--- src/rtl/sop_result_reader_pkg.sv ---
// Shared definitions for the sum-of-products result path: operand width default,
// result width rule and the reader's per-cycle control bundle.
package sop_result_reader_pkg;

    localparam int SOP_SIZE = 4;

    // Result of a SIZE x SIZE sum of products plus carry headroom.
    function automatic int sop_result_w(input int size);
        return 2 * size + 2;
    endfunction

    typedef struct packed {
        logic push;
        logic pop;
        logic drop;
    } rd_ctl_t;

endpackage

--- src/rtl/sop_rd_fifo.sv ---
// Result buffer: DEPTH-entry circular store with read/write pointers and occupancy.
// Storage is not reset; only pointers and occupancy are.
module sop_rd_fifo #(
    parameter int W     = 10,
    parameter int DEPTH = 4,
    parameter int AW    = 2
) (
    input  logic          clk,
    input  logic          rst_n,
    input  logic          push,
    input  logic          pop,
    input  logic [W-1:0]  wr_data,
    output logic [W-1:0]  rd_data,
    output logic [AW:0]   count,
    output logic          full,
    output logic          empty
);

    localparam logic [AW:0] DEPTH_C = (AW + 1)'(DEPTH);

    logic [W-1:0]  mem [DEPTH];
    logic [AW-1:0] wr_ptr;
    logic [AW-1:0] rd_ptr;

    always_ff @(posedge clk) begin
        if (push) begin
            mem[wr_ptr] <= wr_data;
        end
    end

    // Pointers wrap naturally because DEPTH == 2**AW.
    always_ff @(posedge clk or negedge rst_n) begin
        if (!rst_n) begin
            wr_ptr <= '0;
            rd_ptr <= '0;
            count  <= '0;
        end else begin
            if (push) begin
                wr_ptr <= wr_ptr + AW'(1);
            end
            if (pop) begin
                rd_ptr <= rd_ptr + AW'(1);
            end
            case ({push, pop})
                2'b10:   count <= count + (AW + 1)'(1);
                2'b01:   count <= count - (AW + 1)'(1);
                default: count <= count;
            endcase
        end
    end

    assign rd_data = mem[rd_ptr];
    assign full    = (count == DEPTH_C);
    assign empty   = (count == '0);

endmodule

--- src/rtl/sop_result_reader.sv ---
// Receiving end of the sum-of-products datapath: buffers results without
// backpressure, hands them out over valid/ready, and keeps overflow/peak statistics.
module sop_result_reader
    import sop_result_reader_pkg::*;
#(
    parameter int  SIZE  = SOP_SIZE,
    parameter int  DEPTH = 4,
    parameter int  AW    = 2,
    localparam int W     = sop_result_w(SIZE)
) (
    input  logic          CLK,
    input  logic          RST,
    input  logic [W-1:0]  SOP_IN,
    input  logic          IN_VALID,
    output logic [W-1:0]  DOUT,
    output logic          DOUT_VALID,
    input  logic          DOUT_READY,
    output logic [AW:0]   COUNT,
    output logic          FULL,
    output logic          OVERFLOW,
    input  logic          CLR_STAT,
    output logic [W-1:0]  PEAK
);

    function automatic logic [W-1:0] umax(input logic [W-1:0] a, input logic [W-1:0] b);
        return (a > b) ? a : b;
    endfunction

    rd_ctl_t      ctl;
    logic [W-1:0] fifo_rd_data;
    logic         fifo_full;
    logic         fifo_empty;

    // A pop frees a slot in the same cycle, so a full buffer can still accept.
    always_comb begin
        ctl      = '0;
        ctl.pop  = !fifo_empty && DOUT_READY;
        ctl.push = IN_VALID && (!fifo_full || ctl.pop);
        ctl.drop = IN_VALID && fifo_full && !ctl.pop;
    end

    sop_rd_fifo #(
        .W     (W),
        .DEPTH (DEPTH),
        .AW    (AW)
    ) u_fifo (
        .clk     (CLK),
        .rst_n   (RST),
        .push    (ctl.push),
        .pop     (ctl.pop),
        .wr_data (SOP_IN),
        .rd_data (fifo_rd_data),
        .count   (COUNT),
        .full    (fifo_full),
        .empty   (fifo_empty)
    );

    // A drop in the same cycle as a clear leaves OVERFLOW set.
    always_ff @(posedge CLK or negedge RST) begin
        if (!RST) begin
            OVERFLOW <= 1'b0;
        end else if (ctl.drop) begin
            OVERFLOW <= 1'b1;
        end else if (CLR_STAT) begin
            OVERFLOW <= 1'b0;
        end
    end

    always_ff @(posedge CLK or negedge RST) begin
        if (!RST) begin
            PEAK <= '0;
        end else if (ctl.push) begin
            PEAK <= CLR_STAT ? SOP_IN : umax(PEAK, SOP_IN);
        end else if (CLR_STAT) begin
            PEAK <= '0;
        end
    end

    // Unwritten storage is never exposed: DOUT reads zero while empty.
    assign DOUT       = fifo_empty ? '0 : fifo_rd_data;
    assign DOUT_VALID = !fifo_empty;
    assign FULL       = fifo_full;

endmodule

--- config.mk ---
export PLATFORM = asap7
export DESIGN_NAME = sop_result_reader
export DESIGN_NICKNAME = d
export VERILOG_FILES = /design/src/rtl/sop_result_reader_pkg.sv /design/src/rtl/sop_rd_fifo.sv /design/src/rtl/sop_result_reader.sv
export SDC_FILE = /design/constraint.sdc
export NUM_CORES = 1
export LEC_CHECK = 0
export BUFFER_PORTS_ARGS = -buffer_cell BUFx2_ASAP7_75t_R
export CORE_ASPECT_RATIO = 0.6
export CORE_MARGIN = 1.2
export CORE_UTILIZATION = 55
export CORNER = TC
export DETAILED_ROUTE_END_ITERATION = 8
export GPL_ROUTABILITY_DRIVEN = 1
export MAX_ROUTING_LAYER = M5
export PLACE_DENSITY = 0.83
export SLEW_MARGIN = 20
export SYNTH_ARGS = -nofsm -noshare
export SYNTH_HDL_FRONTEND = slang
export SYNTH_SLANG_ARGS = --single-unit
--- constraint.sdc ---
# times in ps, capacitances in fF
create_clock -name CLK -period 370 [get_ports CLK]
set_input_delay 74 -clock CLK [delete_from_list [all_inputs] [get_ports CLK]]
set_output_delay 74 -clock CLK [all_outputs]
set_load 2 [all_outputs]
* After elaboration in Yosys (flattened, before gate mapping)
Memories as Yosys holds them, arrays and structs flattened.
Cells that the tools add are included.
** Storage, ports and cells
- Flip-flop bits (word level) :: 18
- Memory bits (writable) :: 40
- Output and inout bits :: 26
- Logic and storage cells :: 38
- Memories :: 1
** Cells by class
- $add $sub $neg :: 4
- Magnitude comparators :: 1
- Eq/ne operators :: 4
- Muxes and demuxes :: 10
- Reductions and logical operators :: 13
** Memories
- u_fifo.mem :: words 4, width 10, rd ports 1, clocked after memory_dff 0, wr ports 1, RTL line sop_rd_fifo.sv:21 : logic [W-1:0] mem [DEPTH];
** Operators by type and width (number)
- $mux 10 :: 5
- $gt 10x10->1 :: 1
- $pmux 3 s2 :: 1
- $reduce_bool 2->1 :: 3
- $add 2x1->2 const B :: 2
- $logic_and 1x1->1 :: 4
- $mux 1 :: 4
- $add 3x1->3 const B :: 1
- $eq 3x3->1 const B :: 1
- $logic_not 1->1 :: 3
- $logic_not 3->1 :: 1
- $sub 3x1->3 const B :: 1
- $eq 2x1->1 const B :: 1
- $eq 2x2->1 const B :: 1
- $ne 2x2->1 const B :: 1
- $reduce_and 2->1 :: 1
- $logic_or 1x1->1 :: 1

* Depth between registers and ports, before layout
Gate-level depths: netlist of run 1.
- Depth after elaboration :: 7
- Mapped depth :: 8

* Cells and area by module
From an unflattened synthesis of run 1, not the netlist that was laid out.
** Second synthesis, totals
- Cell total of the unflattened synthesis :: 338
- Area total of the unflattened synthesis :: 45.300 um^2
** By module, submodules not included
- sop_rd_fifo :: times used 1, cells an instance 243, area each 32.849 um^2, seq. area each 14.318 um^2
- sop_result_reader :: times used 1, cells an instance 95, area each 12.451 um^2, seq. area each 4.170 um^2

* Least setup slack after synthesis of run 1
No wires, ideal clock.
- Path kind :: input port to flip-flop
- From :: input port SOP_IN[6]
- To :: register PEAK[9]
- Data arrival time :: 305.3 ps
- Required time :: 361.4 ps
- Slack :: 56.1 ps
- Stages :: 7
- Path buffers :: 1
- Cell sequence :: XNOR2x2 OR5x1 OR4x1 AND5x1 BUFx6f OA211x2 AO21x2
** Between the ends
- Longest elaborated chain between the ends :: 3
** Ends and longest elaborated chain
- start: declaration :: RTL line sop_result_reader.sv:13 : input logic [W-1:0] SOP_IN,
- $gt 10x10->1 :: RTL line sop_result_reader.sv:26 : return (a > b) ? a : b;
- $ne 2x2->1 (no line)
- $reduce_and 2->1 (no line)
- end signal: assignment :: RTL line sop_result_reader.sv:73 : PEAK <= CLR_STAT ? SOP_IN : umax(PEAK, SOP_IN);
- end: declaration :: RTL line sop_result_reader.sv:22 : output logic [W-1:0] PEAK
No other way between the ends.
A chain may end at the register's enable or synchronous reset.

* Final worst setup path of run 1
- From :: register u_fifo.rd_ptr[0]
- To :: output port DOUT[8]
** Between the ends
- Longest elaborated chain between the ends :: 2
** Ends and longest elaborated chain
- start: declaration :: RTL line sop_rd_fifo.sv:23 : logic [AW-1:0] rd_ptr;
- start signal: assignment :: RTL line sop_rd_fifo.sv:42 : rd_ptr <= rd_ptr + AW'(1);
- $mem_v2 4x10
- $mux 10 :: RTL line sop_result_reader.sv:80 : assign DOUT = fifo_empty ? '0 : fifo_rd_data;
- end: declaration :: RTL line sop_result_reader.sv:15 : output logic [W-1:0] DOUT,
No other way between the ends.

==> run summary, run 1 <==
POWER
------------------------------------------------------------------------
Clk pwr share                                                      15.6%
Switching share of power                                           35.1%
Switching power                                               0.000349 W
Sequential Power Share                                             37.6%
Power density relative to cell area                         19,500 mW/mm2
Power Internal                                                0.000645 W
P_leak                                                           39.0 nW
VDD IR max                                                     0.00427 V
Combinational share of power                                       46.9%

OUTCOME
------------------------------------------------------------------------
Result of the run                                           complete, no violations

SYNTHESIS
------------------------------------------------------------------------
Combinational family with the most area after synthesis     compound AO/OA/AOI/OAI gates
Async set-reset flop share out of synthesis                        31.0%
Synthesized-area fraction occupied by xor and xnor cells           4.38%
Synthesized area per cell                                      0.130 um2
Synth Flop Type                                                 DFFHQNx1
Syn Std Cell Area                                               43.9 um2
Compound-cell area share of the yosys netlist                      24.6%
Number of warnings printed during yosys synthesis                      1
Area share of fa/ha/maj cells after synthesis                     0.896%
Gate count after technology mapping                                  338
Area share of and/or/nand/nor cells after synthesis                19.9%
Count of distinct cell types in the synthesized netlist               30
Number of synthesized register bits                                   58
Sequential fraction of the synthesis area                          42.1%

CTS
------------------------------------------------------------------------
Post-cts repair resize count                                           0
Post-CTS repair timing setup buffer count                              0
Number of clock sinks                                                 58
Clock Pin Slew Worst Setup and Hold Paths                          21 ps
H-tree depth                                                           3
Worst-Skew Late Latency                                            62 ps
Clock buffer count from CTS                                            9
Root Buffer Master                                                 BUFx4
Number of buffers added to fix hold violations after cts               0
Maximum root-to-sink buffer count                                      2
TritonCTS clock tree                                                done

CRITICAL PATH
------------------------------------------------------------------------
Critical path endpoint category                               output pin
Worst Path Class, Setup                                     flip-flop to output pin
Startpoint type of the worst setup path                        flip-flop
Cell with the largest stage delay on the worst path          DFFASRHQNx1
Crit path max fanout                                                  41
Worst path cell trace                                       BUFx4f -> NAND2x1 -> OA211x2 -> OA21x2 -> BUFx2
Setup slack of the most critical reg-to-reg path                   23 ps
Signal arrival time at the worst endpoint                         283 ps
Worst path max stage delay                                         60 ps
Critical Path RT                                                  296 ps

STA
------------------------------------------------------------------------
Final min period                                                  357 ps
Worst-Margin Slew                                                95.5 ps
Worst Clk Skew                                                   4.23 ps
Final number of setup-violating endpoints                              0
Endpoints failing hold                                                 0
Final max-slew violation count                                         0
Max-Slew Margin vs Limit                                           70.2%
Ratio of final minimum period to clock period                      96.4%
Accumulated negative setup slack                                    0 ps
Max Clock Freq                                                  2800 MHz
Worst hold slack                                                 19.2 ps
Setup WS post-layout                                             13.4 ps
Unrepaired setup endpoints after global routing                       no

ROUTE
------------------------------------------------------------------------
Routed len/inst                                                  1.94 um
M2 Routed Length                                                  355 um
Vias per cell                                                       7.05
DR WL M3                                                          391 um
Final Routed Wirelength                                           885 um
M4 wire len                                                       111 um
DR iter-0 viols                                                      102
Via count                                                          3,221
First-pass iteration count of the detailed router                      2
Number of antenna-violating nets in the routed design                  0
DRC errors left                                                        0

DIE
------------------------------------------------------------------------
Ports                                                                 41
Chip height                                                      9.32 um
Width of the die                                                 13.9 um
Full die area                                                    130 um2
Starting Density                                                   56.8%
Floorplan Core Area                                             77.3 um2
Rows                                                                  25

GRT
------------------------------------------------------------------------
Tot GR Track Use                                                   11.5%
Global-route wire length before repair                           1430 um
GRT Residual Overflow                                                  0
Number of global-route vias before repair                          2,958
Pin count of the biggest net entering global routing                  42

LAYOUT
------------------------------------------------------------------------
Cell area after layout                                          51.0 um2
Share of post-route cells with drive strength above 1              37.6%
Leading cell type in the layout, fill and taps excluded           AO21x1
Number of cells in the finished layout apart from fillers            457
Diode count                                                            0
Area growth from synthesis to layout                               16.0%
Total Nets Final                                                     417
Commonest cells after routing, fill and taps aside          AO21x1, INVx1, BUFx2

PLACED DESIGN
------------------------------------------------------------------------
Post-Place Cells                                                     441
Total of buffers placed on input and output ports                     40
Cell area after placement                                       49.1 um2
GPL Wtd Cong                                                       0.620
HPWL after detailed placement                                     652 um
Post-place setup slack                                           10.1 ps

HOLD PATH
------------------------------------------------------------------------
Classification of the worst-slack hold path                 input pin to async pin

RUN
------------------------------------------------------------------------
Max-cap violations                                                     0

## area by class of cell
type	instances	area [um2]
fillers	419	26.3
well taps	50	1.46
flip-flops and latches	58	18.5
tie cells	18	0.787
repair buffers	59	4.72
clock buffers	16	1.87
inverters	41	1.79
multi-input cells	215	21.8
## worst max-delay path: cells and delay by family (launching register included)
family / cells / cell delay, ps
AO/OA/AOI/OAI: 2 / 62
buffers and inverters: 2 / 73
flip-flops: 1 / 60
AND/OR/NAND/NOR: 1 / 16
## kinds of logic (layout without fill, tap and decap cells)
group                      count (synthesis)  after routing
xor gates and xnor gates                  12             12
and+or+nand+nor                           95             95
DFF                                       58             58
buffers and inverters                     64            116
adders and majority gates                  3              3
AOI/OAI and AO/OA                        105            105
other                                      1             18
## flip-flops by register name, indices dropped and copies added, names as in the netlist
register / cells
OVERFLOW: 1
PEAK: 10
u_fifo.count: 3
u_fifo.mem: 40
u_fifo.rd_ptr: 2
u_fifo.wr_ptr: 2
## Yosys cell counts (3+ instances only)
cell type,n,share of area (%)
OA211x2,31,8.2
AO21x2,10,2.3
AO21x1,44,8.8
NAND2x1,24,4.8
XNOR2x2,9,3.3
NOR2x1,34,6.8
DFFASRHQNx1,18,16
OR2x2,3,0.60
DFFHQNx1,40,27
AND4x1,10,2.3
INVx1,41,4.1
OA21x2,12,2.8
OR3x1,4,0.80
XOR2x2,3,1.1
OAI21x1,3,0.80
BUFx2,22,3.7
AND3x1,8,1.6
MAJx2,3,0.90
OR4x1,4,0.93
AND2x2,4,0.80
## power by group through the flow
stage / logic, W / clock network, W / registers, W
floorplan: 0.000389 / 0 / 0.000373
global placement: 0.000460 / 0 / 0.000378
detailed placement: 0.000466 / 0 / 0.000380
CTS: 0.000468 / 0.000155 / 0.000373
global route: 0.000493 / 0.000162 / 0.000379
finish: 0.000465 / 0.000155 / 0.000373
## worst paths after layout
kind                                        from                to  cells after the start
worst max-delay path            u_fifo.rd_ptr[0]           DOUT[8]                      5
worst min-delay path                         RST           PEAK[7]                      1
worst max register to register           PEAK[6]           PEAK[2]                      6
worst min register to register  u_fifo.mem[3][6]  u_fifo.mem[3][6]                      2
max in group asynchronous                    RST  u_fifo.wr_ptr[0]                      1
min in group CLK                        CLR_STAT          OVERFLOW                      3
## per-layer routing
layer	global-route usage [%]	share of wire (%)	vias up
M5	2.81	2.9	0
M4	3.16	13	29
M2	21.6	40	1730
M3	15.6	44	208
M6	-	0	0
M7	-	0	-
M1	-	-	1254
## stage by stage
stage | total power, W | utilization, %
floorplan | 0.000762 | -
global placement | 0.000838 | 63.5
detailed placement | 0.000846 | 63.5
CTS | 0.000996 | 65.9
global route | 0.00103 | 65.9
finish | 0.000993 | 65.9
Note: power is estimated with default switching activity, not from simulation.
==> inputs of run 2 (changes only) <==
--- a/config.mk
+++ b/config.mk
@@ -14,6 +14,7 @@
 export GPL_ROUTABILITY_DRIVEN = 1
 export MAX_ROUTING_LAYER = M5
 export PLACE_DENSITY = 0.83
+export RECOVER_POWER = 50
 export SLEW_MARGIN = 20
 export SYNTH_ARGS = -nofsm -noshare
 export SYNTH_HDL_FRONTEND = slang
==> run 2 against run 1 <==
Design area hardly changed; clock skew unchanged; largest power group unchanged; power is essentially flat; register-to-register slack hardly changed; die area stayed put; maximum frequency unchanged.
==> run summary, run 2 (synthesized netlist as in run 1, its figures left out) <==
OUTCOME
------------------------------------------------------------------------
Result of the run                                           complete, no violations

LAYOUT
------------------------------------------------------------------------
Seq. cell area                                                  18.5 um2
Diode count                                                            0
Number of flip-flops in the largest register                          40
Reg with most FFs                                             u_fifo.mem
Total Nets Final                                                     417
Biggest regs                                                u_fifo.mem x40, PEAK x10, u_fifo.count x3
Number of cells in the finished layout apart from fillers            457
Number of filler cells placed in the layout                          420
Commonest cells after routing, fill and taps aside          AO21x1, BUFx2, INVx1
Share of post-route cells with drive strength above 1              37.6%
Combined area of the multi-input logic cells                    21.8 um2
Area growth from synthesis to layout                               16.0%
Leading cell type in the layout, fill and taps excluded           AO21x1

DIE
------------------------------------------------------------------------
Ports                                                                 41
Floorplan Core Area                                             77.3 um2
Full die area                                                    130 um2
Starting Density                                                   56.8%
Rows                                                                  25
Width of the die                                                 13.9 um
Chip height                                                      9.32 um

CRITICAL PATH
------------------------------------------------------------------------
Startpoint type of the worst setup path                        flip-flop
Cell with the largest stage delay on the worst path          DFFASRHQNx1
Worst Path Class, Setup                                     flip-flop to output pin
Worst path cell trace                                       BUFx4f -> NAND2x1 -> OA211x2 -> OA21x2 -> BUFx2
Worst path max stage delay                                         60 ps
Crit path max fanout                                                  41
FF-to-FF path depth                                                    6
Critical Path RT                                                  296 ps
Signal arrival time at the worst endpoint                         283 ps
Critical path endpoint category                               output pin

POWER
------------------------------------------------------------------------
VDD IR max                                                     0.00427 V
Sequential Power Share                                             37.6%
Switching share of power                                           35.1%
Clk pwr share                                                      15.6%
Combinational share of power                                       46.8%
Power Internal                                                0.000644 W
Power density relative to cell area                         19,500 mW/mm2
Switching power                                               0.000349 W
P_leak                                                           38.9 nW

PLACED DESIGN
------------------------------------------------------------------------
Post-Place Cells                                                     441
Post-place setup slack                                           10.1 ps
HPWL after detailed placement                                     652 um
GPL Wtd Cong                                                       0.620
Total of buffers placed on input and output ports                     40

CTS
------------------------------------------------------------------------
Maximum root-to-sink buffer count                                      2
Clock buffer count from CTS                                            9
TritonCTS clock tree                                                done
Number of buffers added to fix hold violations after cts               0
Number of clock sinks                                                 58
Clock Pin Slew Worst Setup and Hold Paths                          21 ps
Root Buffer Master                                                 BUFx4
Post-CTS repair timing setup buffer count                              0
Post-cts repair resize count                                           0
Worst-Skew Late Latency                                            62 ps
H-tree depth                                                           3

GRT
------------------------------------------------------------------------
GRT Residual Overflow                                                  0
Global-route wire length before repair                           1430 um
Pin count of the biggest net entering global routing                  42
Tot GR Track Use                                                   11.5%
Number of global-route vias before repair                          2,958

ROUTE
------------------------------------------------------------------------
DRC errors left                                                        0
Vias per cell                                                       7.05
Number of antenna-violating nets in the routed design                  0
DR WL M3                                                          391 um
Routed len/inst                                                  1.94 um
Final Routed Wirelength                                           885 um
First-pass iteration count of the detailed router                      2
M2 Routed Length                                                  354 um
Top routing layer in use                                              M5
Via count                                                          3,221
DR iter-0 viols                                                      102
M4 wire len                                                       112 um

STA
------------------------------------------------------------------------
Accumulated negative setup slack                                    0 ps
Ratio of final minimum period to clock period                      96.4%
Worst-Margin Slew                                                95.5 ps
Endpoints failing hold                                                 0
Setup WS post-layout                                             13.4 ps
Final max-slew violation count                                         0
Max-Slew Margin vs Limit                                           70.2%
Final min period                                                  357 ps
Unrepaired setup endpoints after global routing                       no
Max Clock Freq                                                  2800 MHz
Worst Clk Skew                                                   4.23 ps
Final number of setup-violating endpoints                              0

HOLD PATH
------------------------------------------------------------------------
Classification of the worst-slack hold path                 input pin to async pin

RUN
------------------------------------------------------------------------
Max-cap violations                                                     0

==> run 2: layer usage <==
layer	global-route usage (%)	up-vias
M7	-	-
M6	-	0
M5	2.81	0
M4	3.16	29
M3	15.6	211
M2	21.6	1727
M1	-	1254
==> run 2: worst max-delay path, delay by kind of cell, from the launching register on <==
family / cells / cell delay (ps)
and+or+nand+nor: 1 / 16
AOI/OAI and AO/OA: 2 / 62
buffers and inverters: 2 / 73
DFF: 1 / 60
==> run 2: layout make-up <==
cell class	instances	share of cell area (%)
flip-flops and latches	58	36.3
inverters	41	3.52
well taps	50	2.86
tie cells	18	1.55
multi-input cells	215	42.9
clock buffers	16	3.66
repair buffers	59	9.24
==> run 2: worst paths after layout <==
check | from | endpoint | slack (ps)
setup / recovery | u_fifo.rd_ptr[0] | DOUT[8] | 13
min in group CLK | CLR_STAT | OVERFLOW | 40
setup reg to reg | PEAK[6] | PEAK[2] | 23
hold reg to reg | u_fifo.mem[3][6] | u_fifo.mem[3][6] | 65
hold / removal | RST | PEAK[7] | 19
max in group asynchronous | RST | u_fifo.wr_ptr[0] | 326
==> run 2: power groups by stage <==
stage / combinational (W) / sequential, W / clock [W]
6_report: 0.000465 / 0.000373 / 0.000155
5_1_grt: 0.000493 / 0.000378 / 0.000162
4_1_cts: 0.000468 / 0.000373 / 0.000155
3_5_place_dp: 0.000466 / 0.000380 / 0
3_3_place_gp: 0.000460 / 0.000378 / 0
2_1_floorplan: 0.000389 / 0.000373 / 0
==> run 2: stage by stage <==
stage,instance area (um2),total power [W],util [%],hold WS [ps]
2_1_floorplan,44.7,0.000762,-,52.8
3_3_place_gp,49.1,0.000838,63.5,64.8
3_5_place_dp,49.1,0.000846,63.5,64.9
4_1_cts,50.9,0.000996,65.9,19.2
5_1_grt,50.9,0.00103,65.9,18.9
6_report,50.9,0.000993,65.9,19.2
==> inputs of run 3 (changes only) <==
--- a/config.mk
+++ b/config.mk
@@ -6,7 +6,6 @@
 export NUM_CORES = 1
 export LEC_CHECK = 0
 export BUFFER_PORTS_ARGS = -buffer_cell BUFx2_ASAP7_75t_R
-export CORE_ASPECT_RATIO = 0.6
 export CORE_MARGIN = 1.2
 export CORE_UTILIZATION = 55
 export CORNER = TC
==> run 3 against run 2 <==
Sequential share of layout area is 0.14 points lower; clock power hardly changed; non-clock buffer count is 1 lower; hold slack worse by 6.5 ps; power is 0.30% higher; register-to-register slack better by 4 ps; die area is 1.1% lower; highest routed layer unchanged; global-route usage is 0.44 points lower; largest power group unchanged; critical path type unchanged; flip-flop and latch count stayed put; critical path depth is 1 lower.
==> run summary, run 3 (synthesized netlist as in run 1, its figures left out) <==
CTS
------------------------------------------------------------------------
Root Buffer Master                                                 BUFx2
H-tree depth                                                           3
Maximum root-to-sink buffer count                                      2
Post-cts repair resize count                                           0
TritonCTS clock tree                                                done
Post-CTS repair timing setup buffer count                              0
Clock buffer count from CTS                                            9
Number of buffers added to fix hold violations after cts               0
Clock Pin Slew Worst Setup and Hold Paths                          32 ps
Worst-Skew Late Latency                                            63 ps
Number of clock sinks                                                 58

CRITICAL PATH
------------------------------------------------------------------------
FF-to-FF path depth                                                    6
Startpoint type of the worst setup path                        flip-flop
Worst path max stage delay                                         78 ps
Worst Path Class, Setup                                     flip-flop to output pin
Critical path endpoint category                               output pin
Critical path depth in cells                                           4
Buf+Inv Stages, Crit Path                                              1
Critical Path RT                                                  296 ps
Crit path max fanout                                                  13
Signal arrival time at the worst endpoint                         277 ps
Cell with the largest stage delay on the worst path          DFFASRHQNx1
Worst path cell trace                                       NAND2x1 -> OR2x2 -> OA21x2 -> BUFx2
CP top delay family                                         simple AND/OR/NAND/NOR gates

ROUTE
------------------------------------------------------------------------
Via count                                                          3,113
M4 wire len                                                        86 um
First-pass iteration count of the detailed router                      4
Routed len/inst                                                  1.76 um
DR iter-0 viols                                                      117
DR WL M3                                                          405 um
Final Routed Wirelength                                           829 um
M2 Routed Length                                                  316 um
DRC errors left                                                        0
Vias per cell                                                       6.62
Number of antenna-violating nets in the routed design                  0

STA
------------------------------------------------------------------------
Unrepaired setup endpoints after global routing                       no
Worst-Margin Slew                                                97.7 ps
Final number of setup-violating endpoints                              0
Final max-slew violation count                                         0
Accumulated negative setup slack                                    0 ps
Max-Slew Margin vs Limit                                           69.5%
Max Clock Freq                                                  2850 MHz
Final min period                                                  351 ps
Ratio of final minimum period to clock period                      94.7%
Endpoints failing hold                                                 0
Worst Clk Skew                                                   5.09 ps

GRT
------------------------------------------------------------------------
GRT Residual Overflow                                                  0
Pin count of the biggest net entering global routing                  42
Global-route wire length before repair                           1370 um
Number of global-route vias before repair                          2,975
Tot GR Track Use                                                   11.0%

PLACED DESIGN
------------------------------------------------------------------------
HPWL after detailed placement                                     593 um
GPL Wtd Cong                                                       0.591
Total of buffers placed on input and output ports                     40
Post-Place Cells                                                     450

LAYOUT
------------------------------------------------------------------------
Total Nets Final                                                     416
Combined area of the multi-input logic cells                    21.8 um2
Commonest cells after routing, fill and taps aside          BUFx2, AO21x1, INVx1
Leading cell type in the layout, fill and taps excluded            BUFx2
Reg with most FFs                                             u_fifo.mem
Area growth from synthesis to layout                               16.5%
Diode count                                                            0
Number of flip-flops in the largest register                          40
Number of filler cells placed in the layout                          420
Biggest regs                                                u_fifo.mem x40, PEAK x10, u_fifo.count x3
Seq. cell area                                                  18.5 um2
Number of cells in the finished layout apart from fillers            470
Share of post-route cells with drive strength above 1              37.4%

DIE
------------------------------------------------------------------------
Full die area                                                    128 um2
Width of the die                                                 11.3 um
Floorplan Core Area                                             76.5 um2
Ports                                                                 41
Rows                                                                  32
Starting Density                                                   57.4%
Chip height                                                      11.3 um

POWER
------------------------------------------------------------------------
Switching share of power                                           35.4%
Combinational share of power                                       47.3%
Power density relative to cell area                         19,500 mW/mm2
Switching power                                               0.000353 W
Clk pwr share                                                      15.5%
VDD IR max                                                     0.00578 V
Sequential Power Share                                             37.1%
Power Internal                                                0.000643 W
P_leak                                                           38.8 nW

RUN
------------------------------------------------------------------------
Max-cap violations                                                     0

OUTCOME
------------------------------------------------------------------------
Result of the run                                           complete, no violations

HOLD PATH
------------------------------------------------------------------------
Classification of the worst-slack hold path                 input pin to async pin

==> run 3: power by group through the flow <==
stage	clock, W	sequential (W)	combinational, W
2_1_floorplan	0	0.000373	0.000389
3_3_place_gp	0	0.000378	0.000462
3_5_place_dp	0	0.000380	0.000467
4_1_cts	0.000155	0.000372	0.000469
5_1_grt	0.000162	0.000375	0.000499
6_report	0.000155	0.000370	0.000471
==> run 3: final cells by class <==
cell class	count	area share, %
clock buffers	14	3.31
clock inverters	2	0.285
inverters	41	3.51
multi-input cells	215	42.7
flip-flops and latches	58	36.1
well taps	64	3.65
tie cells	18	1.54
repair buffers	58	8.87
==> run 3: path summary, 6_finish.rpt <==
kind | slack (ps) | end | start
max | 19 | DOUT[5] | u_fifo.count[0]
min in group CLK | 32 | OVERFLOW | CLR_STAT
min reg2reg | 64 | u_fifo.mem[3][2] | u_fifo.mem[3][2]
max in group asynchronous | 328 | u_fifo.count[0] | RST
min | 13 | PEAK[5] | RST
max reg2reg | 27 | PEAK[0] | PEAK[6]
==> run 3: through the flow <==
stage                     area, um2  hold WS [ps]  utilization, %  power, W  setup slack, ps
final                          51.1          12.8            66.8  0.000996             19.4
after global routing           51.1          8.94            66.8   0.00104             6.29
after CTS                      50.9          12.6            66.5  0.000996             7.75
after detailed placement       49.0          64.9            64.1  0.000847             3.68
after global placement         49.0          64.6            64.1  0.000841             8.61
after floorplan                44.7          52.8               -  0.000762             56.1
==> run 3: metal layers <==
metal  global-route usage, %  part of all wire [%]  vias up
M4                      3.07                    10       23
M1                         -                     -     1252
M3                      16.6                    49      201
M7                         -                     0        -
M2                      19.2                    38     1637
M6                         -                     0        0
M5                      2.58                   2.4        0
